This run uses the ASAP7 PDK with modified .lib files. The gates' delay, capacitance and power values were changed, so the results differ from those of the original ASAP7. The other PDK files (.lef, .gds, wire RC) are unchanged.

### src/rtl/cordic_request_arbiter.sv
// cordic_request_arbiter: round-robin sharing of one pipelined CORDIC core with tagged result routing; CORDIC_ARB_STATS_EN adds grant counters
module cordic_request_arbiter #(
  parameter int N_REQ   = 4,
  parameter int BITS    = 33,
  parameter int LATENCY = 17
)(
  input  logic                  i_clk,
  input  logic                  i_rst,
  input  logic [N_REQ-1:0]      i_req_valid,
  input  logic [N_REQ*BITS-1:0] i_req_x,
  input  logic [N_REQ*BITS-1:0] i_req_y,
  input  logic [N_REQ*BITS-1:0] i_req_z,
  input  logic [N_REQ*2-1:0]    i_req_mode,
  input  logic [N_REQ-1:0]      i_req_rot_en,
  output logic [N_REQ-1:0]      o_req_ready,
  input  logic                  i_pause,
  output logic                  o_idle,
  output logic                  o_cordic_ready,
  output logic [BITS-1:0]       o_cordic_x,
  output logic [BITS-1:0]       o_cordic_y,
  output logic [BITS-1:0]       o_cordic_z,
  output logic [1:0]            o_cordic_mode,
  output logic                  o_cordic_rot_en,
  input  logic                  i_cordic_valid,
  input  logic [BITS-1:0]       i_cordic_x,
  input  logic [BITS-1:0]       i_cordic_y,
  input  logic [BITS-1:0]       i_cordic_z,
  output logic [N_REQ-1:0]      o_rsp_valid,
  output logic [BITS-1:0]       o_rsp_x,
  output logic [BITS-1:0]       o_rsp_y,
  output logic [BITS-1:0]       o_rsp_z,
  output logic                  o_err
`ifdef CORDIC_ARB_STATS_EN
  ,
  output logic [N_REQ*16-1:0]   o_grant_cnt
`endif
);
  localparam int IW = (N_REQ > 1) ? $clog2(N_REQ) : 1;
  localparam int WW = $clog2(LATENCY + 1);
  typedef enum logic [1:0] {RUN, DRAIN, PAUSED} state_t;
  state_t state_q, state_d;
  logic [IW-1:0] ptr_q, ptr_d, gnt_id, cand, iss_id_q;
  logic gnt_any, run, tags_empty, tail_v, warm;
  logic [IW-1:0] tail_id;
  logic tag_v_q [LATENCY];
  logic [IW-1:0] tag_id_q [LATENCY];
  logic [WW-1:0] warm_q;
  int k;
  assign run = state_q == RUN && !i_pause && !i_rst;
  assign o_idle = state_q == PAUSED;
  assign tail_v = tag_v_q[LATENCY-1];
  assign tail_id = tag_id_q[LATENCY-1];
  assign warm = warm_q == WW'(LATENCY);
  // round-robin search starting at ptr; first pending requester wins
  always_comb begin
    o_req_ready = '0;
    gnt_any = 1'b0;
    gnt_id = '0;
    cand = '0;
    k = 0;
    for (int i = 0; i < N_REQ; i++) begin
      k = (int'(ptr_q) + i >= N_REQ) ? int'(ptr_q) + i - N_REQ : int'(ptr_q) + i;
      cand = IW'(k);
      if (!gnt_any && run && i_req_valid[cand]) begin
        gnt_any = 1'b1;
        gnt_id = cand;
      end
    end
    if (gnt_any) o_req_ready[gnt_id] = 1'b1;
    ptr_d = !gnt_any ? ptr_q : (gnt_id == IW'(N_REQ - 1)) ? '0 : gnt_id + 1'b1;
  end
  // pipeline is empty when nothing is being issued and no tag is in flight
  always_comb begin
    tags_empty = !o_cordic_ready;
    for (int i = 0; i < LATENCY; i++) tags_empty = tags_empty & !tag_v_q[i];
  end
  // run/drain/paused sequencing; releasing pause always returns to RUN
  always_comb begin
    state_d = state_q == RUN   ? (i_pause ? DRAIN : RUN) :
              state_q == DRAIN ? (!i_pause ? RUN : tags_empty ? PAUSED : DRAIN) :
                                 (i_pause ? PAUSED : RUN);
  end
  // issue register, tag shift pipeline, response routing and error flag
  always_ff @(posedge i_clk) begin
    if (i_rst) begin
      state_q <= RUN;
      ptr_q <= '0;
      iss_id_q <= '0;
      o_cordic_ready <= 1'b0;
      o_cordic_x <= '0;
      o_cordic_y <= '0;
      o_cordic_z <= '0;
      o_cordic_mode <= '0;
      o_cordic_rot_en <= 1'b0;
      o_rsp_valid <= '0;
      o_rsp_x <= '0;
      o_rsp_y <= '0;
      o_rsp_z <= '0;
      o_err <= 1'b0;
      warm_q <= '0;
      for (int i = 0; i < LATENCY; i++) begin
        tag_v_q[i] <= 1'b0;
        tag_id_q[i] <= '0;
      end
    end else begin
      state_q <= state_d;
      ptr_q <= ptr_d;
      o_cordic_ready <= gnt_any;
      if (gnt_any) begin
        iss_id_q <= gnt_id;
        o_cordic_x <= i_req_x[gnt_id*BITS +: BITS];
        o_cordic_y <= i_req_y[gnt_id*BITS +: BITS];
        o_cordic_z <= i_req_z[gnt_id*BITS +: BITS];
        o_cordic_mode <= i_req_mode[gnt_id*2 +: 2];
        o_cordic_rot_en <= i_req_rot_en[gnt_id];
      end
      tag_v_q[0] <= o_cordic_ready;
      tag_id_q[0] <= iss_id_q;
      for (int i = 1; i < LATENCY; i++) begin
        tag_v_q[i] <= tag_v_q[i-1];
        tag_id_q[i] <= tag_id_q[i-1];
      end
      warm_q <= warm ? warm_q : warm_q + 1'b1;
      o_rsp_valid <= '0;
      if (tail_v && i_cordic_valid) begin
        o_rsp_valid[tail_id] <= 1'b1;
        o_rsp_x <= i_cordic_x;
        o_rsp_y <= i_cordic_y;
        o_rsp_z <= i_cordic_z;
      end
      if (warm && (tail_v ^ i_cordic_valid)) o_err <= 1'b1;
    end
  end
`ifdef CORDIC_ARB_STATS_EN
  logic [15:0] cnt_q [N_REQ];
  // saturating per-requester handshake counters
  always_ff @(posedge i_clk) begin
    if (i_rst) begin
      for (int i = 0; i < N_REQ; i++) cnt_q[i] <= '0;
    end else if (gnt_any && cnt_q[gnt_id] != 16'hFFFF) begin
      cnt_q[gnt_id] <= cnt_q[gnt_id] + 16'd1;
    end
  end
  for (genvar g = 0; g < N_REQ; g++) begin : g_cnt
    assign o_grant_cnt[g*16 +: 16] = cnt_q[g];
  end
`endif
endmodule

### config.mk
export PLATFORM = asap7
export DESIGN_NAME = cordic_request_arbiter
export DESIGN_NICKNAME = d
export VERILOG_FILES = /design/src/rtl/cordic_request_arbiter.sv
export SDC_FILE = /design/constraint.sdc
export NUM_CORES = 1
export LEC_CHECK = 0
export BC_NLDM_LIB_FILES = /design/modified/asap7sc7p5t_AO_RVT_FF_nldm_211120.lib /design/modified/asap7sc7p5t_INVBUF_RVT_FF_nldm_220122.lib /design/modified/asap7sc7p5t_OA_RVT_FF_nldm_211120.lib /design/modified/asap7sc7p5t_SIMPLE_RVT_FF_nldm_211120.lib /design/modified/asap7sc7p5t_SEQ_RVT_FF_nldm_220123.lib
export BUFFER_PORTS_ARGS = -buffer_cell BUFx4_ASAP7_75t_R
export CAP_MARGIN = 30
export CORE_AREA = 1 1 23.9 24.1
export CORNER = BC
export CTS_CLUSTER_SIZE = 8
export DETAILED_ROUTE_END_ITERATION = 10
export DIE_AREA = 0 0 24.9 25.1
export PLACE_DENSITY = 0.8
export SLEW_MARGIN = 20
export SYNTH_ARGS = -nofsm -noshare
export SYNTH_HDL_FRONTEND = slang
export SYNTH_SLANG_ARGS = --single-unit
export TNS_END_PERCENT = 1
### constraint.sdc
# times in ps, capacitances in fF
create_clock -name i_clk -period 428 [get_ports i_clk]
set_clock_uncertainty 20 [all_clocks]
set_input_delay 64.2 -clock i_clk [delete_from_list [all_inputs] [get_ports i_clk]]
set_output_delay 64.2 -clock i_clk [all_outputs]
set_load 2 [all_outputs]
### asap7_excerpts/config.mk
# Excerpt of asap7/config.mk
# A value set with ?= is a default, which the design's own settings replace.
export DONT_USE_CELLS          = *x1p*_ASAP7* *xp*_ASAP7*
export DONT_USE_CELLS          += SDF* ICG*
export PLACE_DENSITY ?= 0.60
export MIN_ROUTING_LAYER       ?= M2
export MIN_CLK_ROUTING_LAYER   ?= M4
export MAX_ROUTING_LAYER       ?= M7
### asap7_excerpts/tech.lef
# Excerpt of asap7/lef/asap7_tech_1x_201209.lef
LAYER M1
  TYPE ROUTING ;
  DIRECTION VERTICAL ;
  PITCH 0.036 ;
  WIDTH 0.018 ;
END M1
LAYER M2
  TYPE ROUTING ;
  DIRECTION HORIZONTAL ;
  WIDTH 0.018 ;
  PITCH 0.045 0.036 ;
END M2
LAYER M3
  TYPE ROUTING ;
  DIRECTION VERTICAL ;
  PITCH 0.036 ;
  WIDTH 0.018 ;
END M3
LAYER M4
  TYPE ROUTING ;
  DIRECTION HORIZONTAL ;
  PITCH 0.048 ;
  WIDTH 0.024 ;
END M4
LAYER M5
  TYPE ROUTING ;
  DIRECTION VERTICAL ;
  PITCH 0.048 ;
  WIDTH 0.024 ;
END M5
LAYER M6
  TYPE ROUTING ;
  DIRECTION HORIZONTAL ;
  PITCH 0.064 ;
  WIDTH 0.032 ;
END M6
LAYER M7
  TYPE ROUTING ;
  DIRECTION VERTICAL ;
  PITCH 0.064 ;
  WIDTH 0.032 ;
  TYPE ROUTING ;
  DIRECTION VERTICAL ;
END M7
# Excerpt of asap7/lef/asap7sc7p5t_28_R_1x_220121a.lef
SITE asap7sc7p5t
  CLASS CORE ;
  SIZE 0.054 BY 0.270 ;
END asap7sc7p5t
### asap7_excerpts/setRC.tcl
# Excerpt of asap7/setRC.tcl
# Resistance in kohm and capacitance in fF, per um of wire. Final timing uses extracted values instead.
set_layer_rc -layer M2 -resistance 4.62311E-02 -capacitance 1.84542E-01
set_layer_rc -layer M3 -resistance 3.63251E-02 -capacitance 1.53955E-01
set_layer_rc -layer M4 -resistance 2.03083E-02 -capacitance 1.89434E-01
set_layer_rc -layer M5 -resistance 1.93005E-02 -capacitance 1.71593E-01
set_layer_rc -layer M6 -resistance 1.18619E-02 -capacitance 1.76146E-01
set_layer_rc -layer M7 -resistance 1.25311E-02 -capacitance 1.47030E-01
set_wire_rc -signal -resistance 3.23151E-02 -capacitance 1.73323E-01
set_wire_rc -clock -resistance 5.13971E-02 -capacitance 1.44549E-01
### asap7_excerpts/modified/cells.lib
/* modified .lib: these are not the original PDK's values */
/* Excerpt of the modified library that the flow read. Cells: for some kinds of gate, the type with
   the most total area after synthesis (run 1). Some cells of the worst setup path after layout (run
   1) are included. Some of that path's arcs have their delay table, with only the index points near
   the path's slews and loads. The other tables are samples, cut to their first index points. Units
   and nominal conditions, the same in each file, are given once. Everything else is left out. */
/* /design/modified/asap7sc7p5t_AO_RVT_FF_nldm_211120.lib (modified) */
library (asap7sc7p5t_AO_RVT_FF_nldm_211120) {
  delay_model : table_lookup;
  capacitive_load_unit (1,ff);
  leakage_power_unit : "1pW";
  time_unit : "1ps";
  voltage_unit : "1V";
  nom_voltage : 0.77;
  lu_table_template (delay_template_7x7_x1) {
    variable_1 : input_net_transition;
    variable_2 : total_output_net_capacitance;
  }
  power_lut_template (power_template_7x7_x1) {
    variable_1 : input_transition_time;
    variable_2 : total_output_net_capacitance;
  }
  cell (AOI21x1_ASAP7_75t_R) {
    area : 0.11664;
    leakage_power () {
      value : 40.3963;
    }
    pin (Y) {
      direction : output;
      function : "(!A1 * !B) + (!A2 * !B)";
      timing () {
        related_pin : "A1";
        timing_sense : negative_unate;
        timing_type : combinational;
        cell_rise (delay_template_7x7_x1) {
          index_1 ("5, 10, 20");
          index_2 ("0.36, 0.72");
          values ( \
            "5.01324, 5.88367", \
            "5.80301, 6.77067", \
            "6.88356, 7.99777" \
          );
        }
      }
      internal_power () {
        related_pin : "B";
        when : "(!A1 * !A2)";
        rise_power (power_template_7x7_x1) {
          index_1 ("5, 10");
          index_2 ("0.36, 0.72, 1.44");
          values ( \
            "0.587888, 0.596543, 0.605539", \
            "0.577995, 0.582796, 0.591267" \
          );
        }
      }
    }
    pin (A1) {
      direction : input;
      capacitance : 1.01663;
    }
    pin (A2) {
      direction : input;
      capacitance : 0.893611;
    }
    pin (B) {
      direction : input;
      capacitance : 1.01813;
    }
  }
}
/* /design/modified/asap7sc7p5t_INVBUF_RVT_FF_nldm_220122.lib (modified) */
library (asap7sc7p5t_INVBUF_RVT_FF_nldm_211120) {
  lu_table_template (delay_template_7x7_x1) {
    variable_1 : input_net_transition;
    variable_2 : total_output_net_capacitance;
  }
  cell (BUFx2_ASAP7_75t_R) {
    area : 0.0729;
    leakage_power () {
      value : 34.7914;
    }
    pin (Y) {
      direction : output;
      function : "A";
    }
    pin (A) {
      direction : input;
      capacitance : 0.525108;
    }
  }
  cell (BUFx4_ASAP7_75t_R) {
    area : 0.10206;
    pin (Y) {
      direction : output;
      function : "A";
      timing () {
        related_pin : "A";
        timing_sense : positive_unate;
        timing_type : combinational;
        cell_fall (delay_template_7x7_x1) {
          index_1 ("10, 20, 40");
          index_2 ("2.88, 5.76, 11.52");
          values ( \
            "20.0438, 22.6037, 26.7923", \
            "23.4433, 25.9881, 30.1749", \
            "29.532, 32.1298, 36.3528" \
          );
        }
      }
    }
    pin (A) {
      direction : input;
      capacitance : 0.529589;
    }
  }
  cell (INVx1_ASAP7_75t_R) {
    area : 0.04374;
    leakage_power () {
      value : 13.3726;
    }
    pin (Y) {
      direction : output;
      function : "!A";
      timing () {
        related_pin : "A";
        timing_sense : negative_unate;
        timing_type : combinational;
        cell_rise (delay_template_7x7_x1) {
          index_1 ("5, 10");
          index_2 ("0.72, 1.44, 2.88");
          values ( \
            "3.1918, 4.40543, 6.78193", \
            "4.1001, 5.43889, 7.80468" \
          );
        }
      }
    }
    pin (A) {
      direction : input;
      capacitance : 0.55381;
    }
  }
}
/* /design/modified/asap7sc7p5t_OA_RVT_FF_nldm_211120.lib (modified) */
library (asap7sc7p5t_OA_RVT_FF_nldm_211120) {
  lu_table_template (delay_template_7x7_x1) {
    variable_1 : input_net_transition;
    variable_2 : total_output_net_capacitance;
  }
  power_lut_template (power_template_7x7_x1) {
    variable_1 : input_transition_time;
    variable_2 : total_output_net_capacitance;
  }
  cell (OA211x2_ASAP7_75t_R) {
    area : 0.11664;
    leakage_power () {
      value : 53.8363;
    }
    pin (Y) {
      direction : output;
      function : "(A1 * B * C) + (A2 * B * C)";
      timing () {
        related_pin : "A1";
        timing_sense : positive_unate;
        timing_type : combinational;
        cell_rise (delay_template_7x7_x1) {
          index_1 ("10, 20");
          index_2 ("2.88, 5.76");
          values ( \
            "21.2108, 25.5191", \
            "23.7317, 28.0238" \
          );
        }
      }
      internal_power () {
        related_pin : "C";
        when : "(!A1 * A2 * B)";
        rise_power (power_template_7x7_x1) {
          index_1 ("5, 10, 20");
          index_2 ("1.44, 2.88, 5.76");
          values ( \
            "0.229777, 0.235784, 0.24503", \
            "0.227647, 0.23345, 0.242775", \
            "0.225002, 0.229905, 0.232764" \
          );
        }
      }
    }
    pin (A1) {
      direction : input;
      capacitance : 0.551989;
    }
    pin (A2) {
      direction : input;
      capacitance : 0.581827;
    }
    pin (B) {
      direction : input;
      capacitance : 0.445757;
    }
    pin (C) {
      direction : input;
      capacitance : 0.456206;
    }
  }
}
/* /design/modified/asap7sc7p5t_SIMPLE_RVT_FF_nldm_211120.lib (modified) */
library (asap7sc7p5t_SIMPLE_RVT_FF_nldm_250407) {
  lu_table_template (delay_template_7x7) {
    variable_1 : input_net_transition;
    variable_2 : total_output_net_capacitance;
  }
  cell (AND2x2_ASAP7_75t_R) {
    area : 0.08748;
    cell_leakage_power : 40.2114;
    leakage_power () {
      value : 40.2114;
    }
    pin (Y) {
      direction : output;
      function : "(A * B)";
      timing () {
        related_pin : "A";
        timing_sense : positive_unate;
        timing_type : combinational;
        cell_rise (delay_template_7x7) {
          index_1 ("5, 10");
          index_2 ("1.44, 2.88");
          values ( \
            "10.4085, 12.1907", \
            "11.1032, 12.8837" \
          );
        }
      }
    }
    pin (A) {
      direction : input;
      capacitance : 0.412835;
    }
    pin (B) {
      direction : input;
      capacitance : 0.421218;
    }
  }
  cell (NAND2x1_ASAP7_75t_R) {
    area : 0.08748;
    cell_leakage_power : 28.4789;
    leakage_power () {
      value : 28.4789;
    }
    pin (Y) {
      direction : output;
      function : "(!A) + (!B)";
    }
    pin (A) {
      direction : input;
      capacitance : 0.981872;
    }
    pin (B) {
      direction : input;
      capacitance : 0.9833;
    }
  }
  cell (NAND2x2_ASAP7_75t_R) {
    area : 0.1458;
    pin (Y) {
      direction : output;
      function : "(!A) + (!B)";
      timing () {
        related_pin : "B";
        timing_sense : negative_unate;
        timing_type : combinational;
        cell_rise (delay_template_7x7) {
          index_1 ("40, 80");
          index_2 ("23.04, 46.08, 92.16");
          values ( \
            "33.7703, 55.4934, 98.7624", \
            "43.5586, 65.5434, 108.778" \
          );
        }
      }
    }
    pin (A) {
      direction : input;
      capacitance : 1.91017;
    }
    pin (B) {
      direction : input;
      capacitance : 2.0218;
    }
  }
  cell (NAND3x1_ASAP7_75t_R) {
    area : 0.16038;
    pin (Y) {
      direction : output;
      function : "(!A) + (!B) + (!C)";
      timing () {
        related_pin : "B";
        timing_sense : negative_unate;
        timing_type : combinational;
        cell_fall (delay_template_7x7) {
          index_1 ("10, 20");
          index_2 ("5.76, 11.52");
          values ( \
            "12.4986, 20.5387", \
            "14.0123, 22.0706" \
          );
        }
      }
    }
    pin (A) {
      direction : input;
      capacitance : 1.29282;
    }
    pin (B) {
      direction : input;
      capacitance : 1.25758;
    }
    pin (C) {
      direction : input;
      capacitance : 1.2134;
    }
  }
  cell (NOR2x1_ASAP7_75t_R) {
    area : 0.08748;
    cell_leakage_power : 24.7714;
    leakage_power () {
      value : 24.7714;
    }
    pin (Y) {
      direction : output;
      function : "(!A * !B)";
      timing () {
        related_pin : "A";
        timing_sense : negative_unate;
        timing_type : combinational;
        cell_fall (delay_template_7x7) {
          index_1 ("80, 160");
          index_2 ("1.44, 2.88, 5.76");
          values ( \
            "20.3891, 26.5025, 36.4113", \
            "26.8097, 34.7368, 47.8143" \
          );
        }
      }
    }
    pin (A) {
      direction : input;
      capacitance : 0.81708;
    }
    pin (B) {
      direction : input;
      capacitance : 0.828143;
    }
  }
  cell (OR4x1_ASAP7_75t_R) {
    area : 0.10206;
    cell_leakage_power : 38.9254;
    leakage_power () {
      value : 38.9254;
    }
    pin (Y) {
      direction : output;
      function : "(A) + (B) + (C) + (D)";
      timing () {
        related_pin : "A";
        timing_sense : positive_unate;
        timing_type : combinational;
        cell_rise (delay_template_7x7) {
          index_1 ("5, 10, 20");
          index_2 ("0.72, 1.44, 2.88");
          values ( \
            "7.75321, 9.35404, 12.3563", \
            "8.86101, 10.4638, 13.4748", \
            "10.3881, 12.0228, 15.0594" \
          );
        }
      }
    }
    pin (A) {
      direction : input;
      capacitance : 0.558391;
    }
    pin (B) {
      direction : input;
      capacitance : 0.521598;
    }
    pin (C) {
      direction : input;
      capacitance : 0.520484;
    }
    pin (D) {
      direction : input;
      capacitance : 0.535877;
    }
  }
  cell (XOR2x2_ASAP7_75t_R) {
    area : 0.16038;
    cell_leakage_power : 69.3968;
    leakage_power () {
      value : 69.3968;
    }
    pin (Y) {
      direction : output;
      function : "(A * !B) + (!A * B)";
      timing () {
        related_pin : "A";
        timing_sense : non_unate;
        timing_type : combinational;
        cell_rise (delay_template_7x7) {
          index_1 ("5, 10");
          index_2 ("1.44, 2.88, 5.76");
          values ( \
            "19.0114, 21.1391, 24.7611", \
            "20.2191, 22.3502, 25.9714" \
          );
        }
      }
    }
    pin (A) {
      direction : input;
      capacitance : 0.946035;
    }
    pin (B) {
      direction : input;
      capacitance : 1.02765;
    }
  }
}
/* /design/modified/asap7sc7p5t_SEQ_RVT_FF_nldm_220123.lib (modified) */
library (asap7sc7p5t_SEQ_RVT_FF_nldm_220123) {
  lu_table_template (delay_template_7x7) {
    variable_1 : input_net_transition;
    variable_2 : total_output_net_capacitance;
  }
  power_lut_template (passive_power_template_7x1) {
    variable_1 : input_transition_time;
  }
  cell (DFFHQNx1_ASAP7_75t_R) {
    area : 0.2916;
    leakage_power () {
      value : 73.842;
    }
    pin (QN) {
      direction : output;
      function : "IQN";
      timing () {
        related_pin : "CLK";
        timing_sense : non_unate;
        timing_type : rising_edge;
        cell_fall (delay_template_7x7) {
          index_1 ("5, 10");
          index_2 ("5.76, 11.52, 23.04, 46.08");
          values ( \
            "55.4681, 71.7234, 101.707, 160.466", \
            "57.1494, 73.3886, 103.39, 162.15" \
          );
        }
      }
    }
    pin (CLK) {
      direction : input;
      capacitance : 0.53767;
      internal_power () {
        when : "(!D * !QN)";
        fall_power (passive_power_template_7x1) {
          index_1 ("5, 10, 20");
          values ( \
            "0.693441, 0.687844, 0.682862" \
          );
        }
      }
    }
    pin (D) {
      direction : input;
      capacitance : 0.639991;
    }
    ff (IQN,IQNN) {
      clocked_on : "CLK";
      next_state : "!D";
    }
  }
}
# results with the modified .lib
### The excerpt's cells in the synthesized netlist (run 1)

Instances and area:

| library cell | number | area (um^2) |
|---|---|---|
| DFFHQNx1 | 269 | 78.440 |
| AOI21x1 | 193 | 22.512 |
| OA211x2 | 111 | 12.947 |
| INVx1 | 227 | 9.929 |
| NAND2x1 | 106 | 9.273 |
| BUFx2 | 119 | 8.675 |
| NOR2x1 | 58 | 5.074 |
| AND2x2 | 12 | 1.050 |
| XOR2x2 | 5 | 0.802 |
| NAND3x1 | 4 | 0.642 |
| OR4x1 | 5 | 0.510 |
| types not in the excerpt (17) | 483 | 56.760 |
| all cells | 1,592 | 206.613 |

### Worst setup path after layout (run 1), arc by arc

With extracted wires. A load is pins plus wire; the timer also models wire resistance, so a delay can differ from the table's value at that load.

| launch | value |
|---|---|
| path kind | reg-to-output |
| clock arrival at the launching flip-flop | 64.9 ps |

Arc by arc:

| library cell | pins | edge in and out | input wire delay (ps) | input transition (ps) | load (fF) | cell delay (ps) |
|---|---|---|---|---|---|---|
| DFFHQNx1 | CLK -> QN | rise -> fall | 0.0 | 7.2 | 16.87 | 84.4 |
| NAND2x1 | A -> Y | fall -> rise | 3.7 | 107.2 | 1.37 | 21.1 |
| OA211x2 | B -> Y | rise -> rise | 0.1 | 22.1 | 2.83 | 23.6 |
| OA211x2 | A1 -> Y | rise -> rise | 0.1 | 14.9 | 3.80 | 23.6 |
| NAND3x1 | B -> Y | rise -> fall | 0.6 | 16.1 | 7.19 | 15.1 |
| NAND2x2 | B -> Y | fall -> rise | 0.8 | 43.1 | 32.62 | 37.3 |
| NOR2x1 | A -> Y | rise -> fall | 10.9 | 87.2 | 1.47 | 21.1 |
| BUFx4 | A -> Y | fall -> fall | 0.1 | 24.0 | 2.14 | 23.9 |

| at the end point | value |
|---|---|
| arrival | 331.6 ps |
| required time | 343.8 ps |
| setup slack | 12.2 ps |

# results with the modified .lib
==> impl_metrics.ini, run 1 <==
[outcome]
outcome = complete, no violations

[yosys]
ys.warnings.count = 3
yosysUniqueCellTypes = 28
synth_cells = 1592
postSynthAreaPerCell_um2 = 0.130
seq_area_frac_synth = 0.380
syn_nets = 2107
synth_area_um2 = 207
yosys_register_bits = 269

[power_and_ir_drop]
p_per_area_nw_per_um2 = 11700
power.total_w = 0.00365
p_leak_nw = 91.4
vdd_drop_max_uv = 4320

[finish]
diodes = 0
layout_common_cells = BUFx4, BUFx2, DFFHQNx1
drive_gt1_frac = 0.530
nets = 3051
final_common_cell = BUFx4
final_area_um2 = 312
area_delta_synth_final_pct = 51.0

[timing]
fin_crit_sh = 0.972
final.min_clock_period_ps = 416
worst_slew_margin_rel = 0.0844
final.setup.tns_ps = 0
hold_viol = 0
clock.fmax_mhz = 2400
setup_viol = 0
maxSlewViolCount = 0
tightest_slew_ps = 293
rsz0062_at_grt = no

[route]
drt_pass1_iterations = 4
routedWlPerCell_um = 2.74
drt_iter0_markers = 341
m2_length_um = 2280
drc = 0
routed-wl-m4_um = 1310
ant_nets = 0
viasPerCell = 7.43
route.m3.wl_um = 3380
wl_um = 7430
vias = 20100

[clocking]
cts_setup_buffers = 0
cts_resized = 0
cts_tree = built
clk_latency_ps = 67
clock-root-buffer = BUFx8
htreeDepth = 2
clockBufferDepth = 3
clkSinkCount = 269
cts_made_buffers = 39
cts_hold_buffers = 293
clkTransAtPathRegs_ps = 7

[critical_path]
end_kind = output port
startpoint_type = register
worstPathMaxFanout = 31
required_ps = 344
worstPathArrival_ps = 332
critical_path_class = register to output port

[global_route]
first_global_vias = 18800
grt_max_degree = 99
track_usage = 0.139
grt_pass1_wl_um = 10900
overflow = 0

[flow_run]
drv_cap = 0

[hold_path]
holdCritPathClass = input port to register

[floorplanning]
initial_utilization = 0.394
fp.dieH_um = 25.1
rows = 85
core_area_um2 = 524
io_pins = 727
die_w_um = 24.9
die_area_um2 = 625

[placed_design]
portBuffers = 726
placed_cell_area_um2 = 277
gp_congestion = 0.641
place.detailed.hpwl_um = 5540
==> cell type report <==
class | instances | area (um^2)
clock buffers | 39 | 11.8
clock inverters | 3 | 0.831
fillers | 2238 | 212
inverters | 227 | 9.93
multi-input cells | 944 | 106
flip-flops and latches | 269 | 78.4
well taps | 170 | 4.96
repair buffers | 1055 | 99.9
==> stage by stage <==
step | std cells | setup slack, ps | utilization | hold slack (ps)
after floorplan | 1592 | 139 | - | 13.5
after global placement | 2367 | 77.3 | 0.528 | 13.7
after detailed placement | 2368 | 73.4 | 0.529 | 13.9
after CTS | 2703 | 15.5 | 0.594 | 0.196
after global routing | 2707 | 0.176 | 0.595 | 2.29
final | 2707 | 12.2 | 0.595 | 4.80
==> routing by layer <==
metal | vias to the layer above | share of wire | track usage
M1 | 7380 | - | -
M2 | 10400 | 0.31 | 0.278
M3 | 1904 | 0.46 | 0.267
M4 | 427 | 0.18 | 0.0870
M5 | 6 | 0.062 | 0.0510
M6 | 0 | 0 | 0
M7 | - | 0 | 0
==> logic make-up after synthesis <==
kind of cell           share of synthesized area
AO/OA/AOI/OAI                              0.419
XOR/XNOR                                 0.00388
buffers and inverters                      0.107
flip-flops                                 0.380
AND/OR/NAND/NOR                           0.0904
==> cells in the mapped netlist, drive strengths merged <==
library cell	n	share of area
BUF	152	0.059
AOI211	2	0.0017
NOR2	58	0.025
XOR2	5	0.0039
AND3	8	0.0034
AOI221	95	0.094
NAND2	106	0.045
DFFHQN	269	0.38
OR2	1	0.00042
OA211	111	0.063
AND2	13	0.0058
OR3	5	0.0021
OAI21	4	0.0023
AO21	204	0.086
OA31	1	0.0011
OR4	5	0.0025
OA21	114	0.056
NAND3	4	0.0031
AND5	3	0.0017
INV	227	0.048
AND4	4	0.0020
AOI21	193	0.11
AO221	7	0.0049
AO32	1	0.00056
==> worst max-delay path, stage by stage, from the launching register on <==
cell	delay, ps
DFFHQNx1	84
NAND2x1	21
OA211x2	24
OA211x2	24
NAND3x1	15
NAND2x2	37
NOR2x1	21
BUFx4	24
==> where the power goes <==
part | leakage (nW) | internal [W] | switching (W)
Sequential | 21.6 | 0.000977 | 0.0000250
Combinational | 64.9 | 0.000641 | 0.000340
Clock | 4.93 | 0.00124 | 0.000426
Total | 91.4 | 0.00286 | 0.000791
==> registers in the layout, indices dropped and copies added, names as in the netlist <==
register / cells
tag_id_q: 34
o_cordic_rot_en: 1
tag_v_q: 17
o_cordic_ready: 1
o_cordic_x: 33
state_q: 2
warm_q: 5
ptr_q: 2
o_rsp_x: 33
o_rsp_z: 33
o_cordic_y: 33
o_cordic_z: 33
o_cordic_mode: 2
o_rsp_y: 33
o_rsp_valid: 4
iss_id_q: 2
o_err: 1
==> final timing paths <==
check                                   from                          end  slack, ps  depth (start not counted)
setup reg to reg       ptr_q[0]$_SDFFE_PP0P_  o_cordic_y[25]$_SDFFE_PP0P_         54                         10
hold reg to reg   tag_id_q[0][21]$_SDFF_PP0_   tag_id_q[0][23]$_SDFF_PP0_          9                          1
setup / recovery       ptr_q[0]$_SDFFE_PP0P_               o_req_ready[2]         12                          7
hold / removal                         i_rst     tag_v_q[0][1]$_SDFF_PP0_          5                          2
(Power assumes the default switching activity.)
==> inputs of run 2 (changes only) <==
Settings changed: CORE_AREA 1 1 23.9 24.1 to default, CORE_MARGIN from default to 2, CORE_UTILIZATION from default to 45, DIE_AREA 0 0 24.9 25.1 to default, PLACE_DENSITY 0.8 to 0.88.
# results with the modified .lib
==> run 2 against run 1 <==
Combinational power about the same. Critical path depth unchanged. Power grew 1.0%. Critical endpoint is now o_req_ready[3].
==> impl_metrics.ini, run 2 (synthesized netlist as in run 1, its figures left out) <==
[clocking]
cts_made_buffers = 39
clkTransAtPathRegs_ps = 9
clk_latency_ps = 69
cts_tree = built
clkSinkCount = 269
clockBufferDepth = 3
clock-root-buffer = BUFx8
cts_resized = 0
htreeDepth = 2

[route]
ant_nets = 0
routedWlPerCell_um = 3.20
drc = 0
wl_um = 8590
routed-wl-m4_um = 1820
drt_iter0_markers = 424
vias = 20200
m2_length_um = 2240
viasPerCell = 7.54
drt_pass1_iterations = 4
route.m3.wl_um = 3630

[critical_path]
rr_worst_depth = 9
end_kind = output port
critical_path_class = register to output port
required_ps = 344
startpoint = ptr_q[0]$_SDFFE_PP0P_
startpoint_type = register
r2r_start = ptr_q[0]$_SDFFE_PP0P_
worstPathArrival_ps = 327
worstPathMaxFanout = 41

[global_route]
track_usage = 0.153
first_global_vias = 19100
grt_pass1_wl_um = 12100
overflow = 0
grt_max_degree = 142

[timing]
rsz0062_at_grt = no
tightest_slew_ps = 212
clock.fmax_mhz = 2430
final.min_clock_period_ps = 411
setup_viol = 0
hold_viol = 0
worst_slew_margin_rel = 0.337
holdWs_ps = 4.24
maxSlewViolCount = 0
final.setup.tns_ps = 0
fin_crit_sh = 0.960

[flow_run]
drv_cap = 0

[placed_design]
gp_congestion = 0.623
placed_cell_area_um2 = 276
place.detailed.hpwl_um = 6360
dpl.cell_count = 2346
portBuffers = 726

[floorplanning]
die_w_um = 25.4
fp.dieH_um = 25.4
core_area_um2 = 449
initial_utilization = 0.460
io_pins = 727
die_area_um2 = 647
rows = 78

[hold_path]
worstHoldStart = i_pause
hold_path_depth = 3
holdCritPathClass = input port to register

[power_and_ir_drop]
vdd_drop_max_uv = 8020
p_leak_nw = 91.4
p_per_area_nw_per_um2 = 11900

[finish]
area_delta_synth_final_pct = 50.5
final_common_cell = BUFx4
largest_reg_flops = 34
nets = 3042
layout_common_cells = BUFx4, BUFx2, DFFHQNx1
n_fill_cell = 1727
drive_gt1_frac = 0.528
top_register = tag_id_q
finalNonFillerCells = 2685
final_area_um2 = 311
diodes = 0

[outcome]
outcome = complete, no violations
==> run 2: report_power, final <==
group	switching, W	total [W]	internal (W)
Clock	0.000430	0.00171	0.00128
Sequential	0.0000255	0.00100	0.000976
Combinational	0.000344	0.000983	0.000639
==> run 2: worst paths after layout <==
kind / to / slack (ps)
max: o_req_ready[3] / 17
min: state_q[0]$_SDFF_PP0_ / 4
max reg2reg: o_cordic_y[14]$_SDFFE_PP0P_ / 56
min reg2reg: tag_id_q[0][21]$_SDFF_PP0_ / 8
==> run 2: layer usage <==
metal / part of all wire / GRT usage
M2: 0.26 / 0.269
M3: 0.42 / 0.276
M4: 0.21 / 0.125
M5: 0.10 / 0.0906
M6: 0.0021 / 0.00216
M7: 0 / 0
==> run 2: repair_timing <==
item                                   in CTS  in global routing
endpoints found under the hold margin     206                  2
hold buffers                              292                  2
setup buffers                               0                  0
==> run 2: through the flow <==
step | setup slack [ps] | power (W) | util
finish | 17.0 | 0.00369 | 0.692
floorplan | 139 | 0.00149 | -
global route | 5.19 | 0.00375 | 0.692
global placement | 84.8 | 0.00187 | 0.614
detailed placement | 82.0 | 0.00187 | 0.615
CTS | 20.7 | 0.00368 | 0.691
==> run 2: critical path, cell delays in order (launching register included) <==
cell	delay, ps
DFFHQNx1	85
NAND2x1	21
OA21x2	19
AOI211x1	23
NAND3x1	29
AND2x4	30
NOR2x1	15
BUFx4	22
==> run 2: cell type report <==
cell class              instances  area, um^2  share of cell area
multi-input cells             944         106               0.341
repair buffers               1046        99.3               0.319
flip-flops and latches        269        78.4               0.252
clock buffers                  40        12.1              0.0389
inverters                     227        9.93              0.0319
well taps                     156        4.55              0.0146
clock inverters                 3       0.612             0.00197
==> inputs of run 3 (changes only) <==
Settings changed: MAX_ROUTING_LAYER from default to M5.
# results with the modified .lib
==> run 3 against run 2 <==
Via count up 1.7%. Flip-flop and latch count unchanged. Critical path type unchanged. Power up 0.28%.
==> impl_metrics.ini, run 3 (synthesized netlist as in run 1, its figures left out) <==
[outcome]
outcome = complete, no violations

[finish]
diodes = 0
n_fill_cell = 1688
fin_util = 0.694
nets = 3061
drive_gt1_frac = 0.532
area_delta_synth_final_pct = 50.9
largest_reg_flops = 34
top_register = tag_id_q
layout_common_cells = BUFx4, BUFx2, DFFHQNx1
final_common_cell = BUFx4

[clocking]
cts_tree = built
clkSinkCount = 269
clockBufferDepth = 3
cts_made_buffers = 39
clkTransAtPathRegs_ps = 8
htreeDepth = 2
clock-root-buffer = BUFx8
cts_setup_buffers = 0
clk_latency_ps = 68

[route]
drc = 0
routedWlPerCell_um = 3.20
drt_iter0_markers = 424
ant_nets = 0
wl_um = 8650
viasPerCell = 7.61
vias = 20600
drt_pass1_iterations = 4

[timing]
maxSlewViolCount = 0
hold_viol = 0
rsz0062_at_grt = no
final.setup.tns_ps = 0
setup_viol = 0
tightest_slew_ps = 280
fin_crit_sh = 0.955
worst_slew_margin_rel = 0.124
clock.fmax_mhz = 2450
final.min_clock_period_ps = 409

[placed_design]
gp_congestion = 0.690
portBuffers = 726
place.detailed.hpwl_um = 6390

[critical_path]
startpoint_type = register
critical_path_class = register to output port
crit_top_cell = OA211x2
cp_num_buf_inv = 1
end_kind = output port
cp_slowest_cell = DFFHQNx2
path_cells = NAND2x1 > OA211x2 > OA211x2 > NAND3x1 > NAND2x2 > NOR2x1 > BUFx4
worstPathArrival_ps = 325
cpPeakStageDelay_ps = 74
required_ps = 344
worstPathMaxFanout = 33
cp_top_family = simple AND/OR/NAND/NOR gates

[floorplanning]
rows = 78
die_area_um2 = 647
core_area_um2 = 449
initial_utilization = 0.460
io_pins = 727
die_w_um = 25.4
fp.dieH_um = 25.4

[power_and_ir_drop]
vdd_drop_max_uv = 7700
p_leak_nw = 91.5
p_per_area_nw_per_um2 = 11900

[global_route]
grt_pass1_wl_um = 12100
track_usage = 0.200
overflow = 0
first_global_vias = 19400
grt_max_degree = 119

[flow_run]
drv_cap = 0

[hold_path]
holdCritPathClass = input port to register
-- run 3: cell types whose count changed in the layout (fill, tap and decap cells not counted), sizes merged --
cell	previous run	this run
BUF	1086	1104
INV	229	230
-- run 3: final cells by class --
class                   instances  area (um^2)  area share
flip-flops and latches        269         78.5       0.252
well taps                     156         4.55      0.0146
inverters                     227         9.93      0.0318
clock buffers                  39         11.8      0.0378
clock inverters                 4        0.948     0.00304
multi-input cells             944          106       0.340
repair buffers               1065          100       0.321
-- run 3: power by group --
part | total (W) | switching, W | internal, W | leakage [nW]
combinational | 0.000999 | 0.000348 | 0.000651 | 64.8
clock | 0.00170 | 0.000442 | 0.00126 | 5.04
sequential | 0.00100 | 0.0000257 | 0.000976 | 21.6
-- run 3: timing repair --
action	in CTS	in global routing
endpoints found under the hold margin	196	0
gates resized for setup	0	1
setup endpoints to repair	0	4
hold buffers	310	0
-- run 3: path summary, 6_finish.rpt --
path / start / cells after the start / slack (ps) / end
setup reg to reg: ptr_q[0]$_SDFFE_PP0P_ / 10 / 76 / o_cordic_y[23]$_SDFFE_PP0P_
setup / recovery: ptr_q[0]$_SDFFE_PP0P_ / 7 / 19 / o_req_ready[2]
hold reg to reg: tag_id_q[0][2]$_SDFF_PP0_ / 1 / 9 / tag_id_q[0][4]$_SDFF_PP0_
hold / removal: i_pause / 3 / 4 / state_q[0]$_SDFF_PP0_
-- run 3: metrics by stage --
step / setup slack, ps / cells / instance area [um^2] / hold slack [ps] / power, W
detailed placement: 77.0 / 2351 / 276 / 13.9 / 0.00188
global route: 6.08 / 2704 / 312 / 0.319 / 0.00376
CTS: 4.72 / 2704 / 312 / 0.113 / 0.00368
finish: 19.1 / 2704 / 312 / 4.39 / 0.00370
global placement: 78.2 / 2350 / 276 / 13.8 / 0.00187
floorplan: 139 / 1592 / 207 / 13.5 / 0.00149
-- run 3: per-layer routing --
metal	global-route usage	routed length, um
M2	0.278	2400
M3	0.286	3700
M4	0.111	1680
M5	0.0858	864
M6	-	0
M7	-	0
-- run 3: worst min-delay path: cells and delay by family --
family                 cells  cell delay [ps]
buffers and inverters      2               30
and+or+nand+nor            1                8
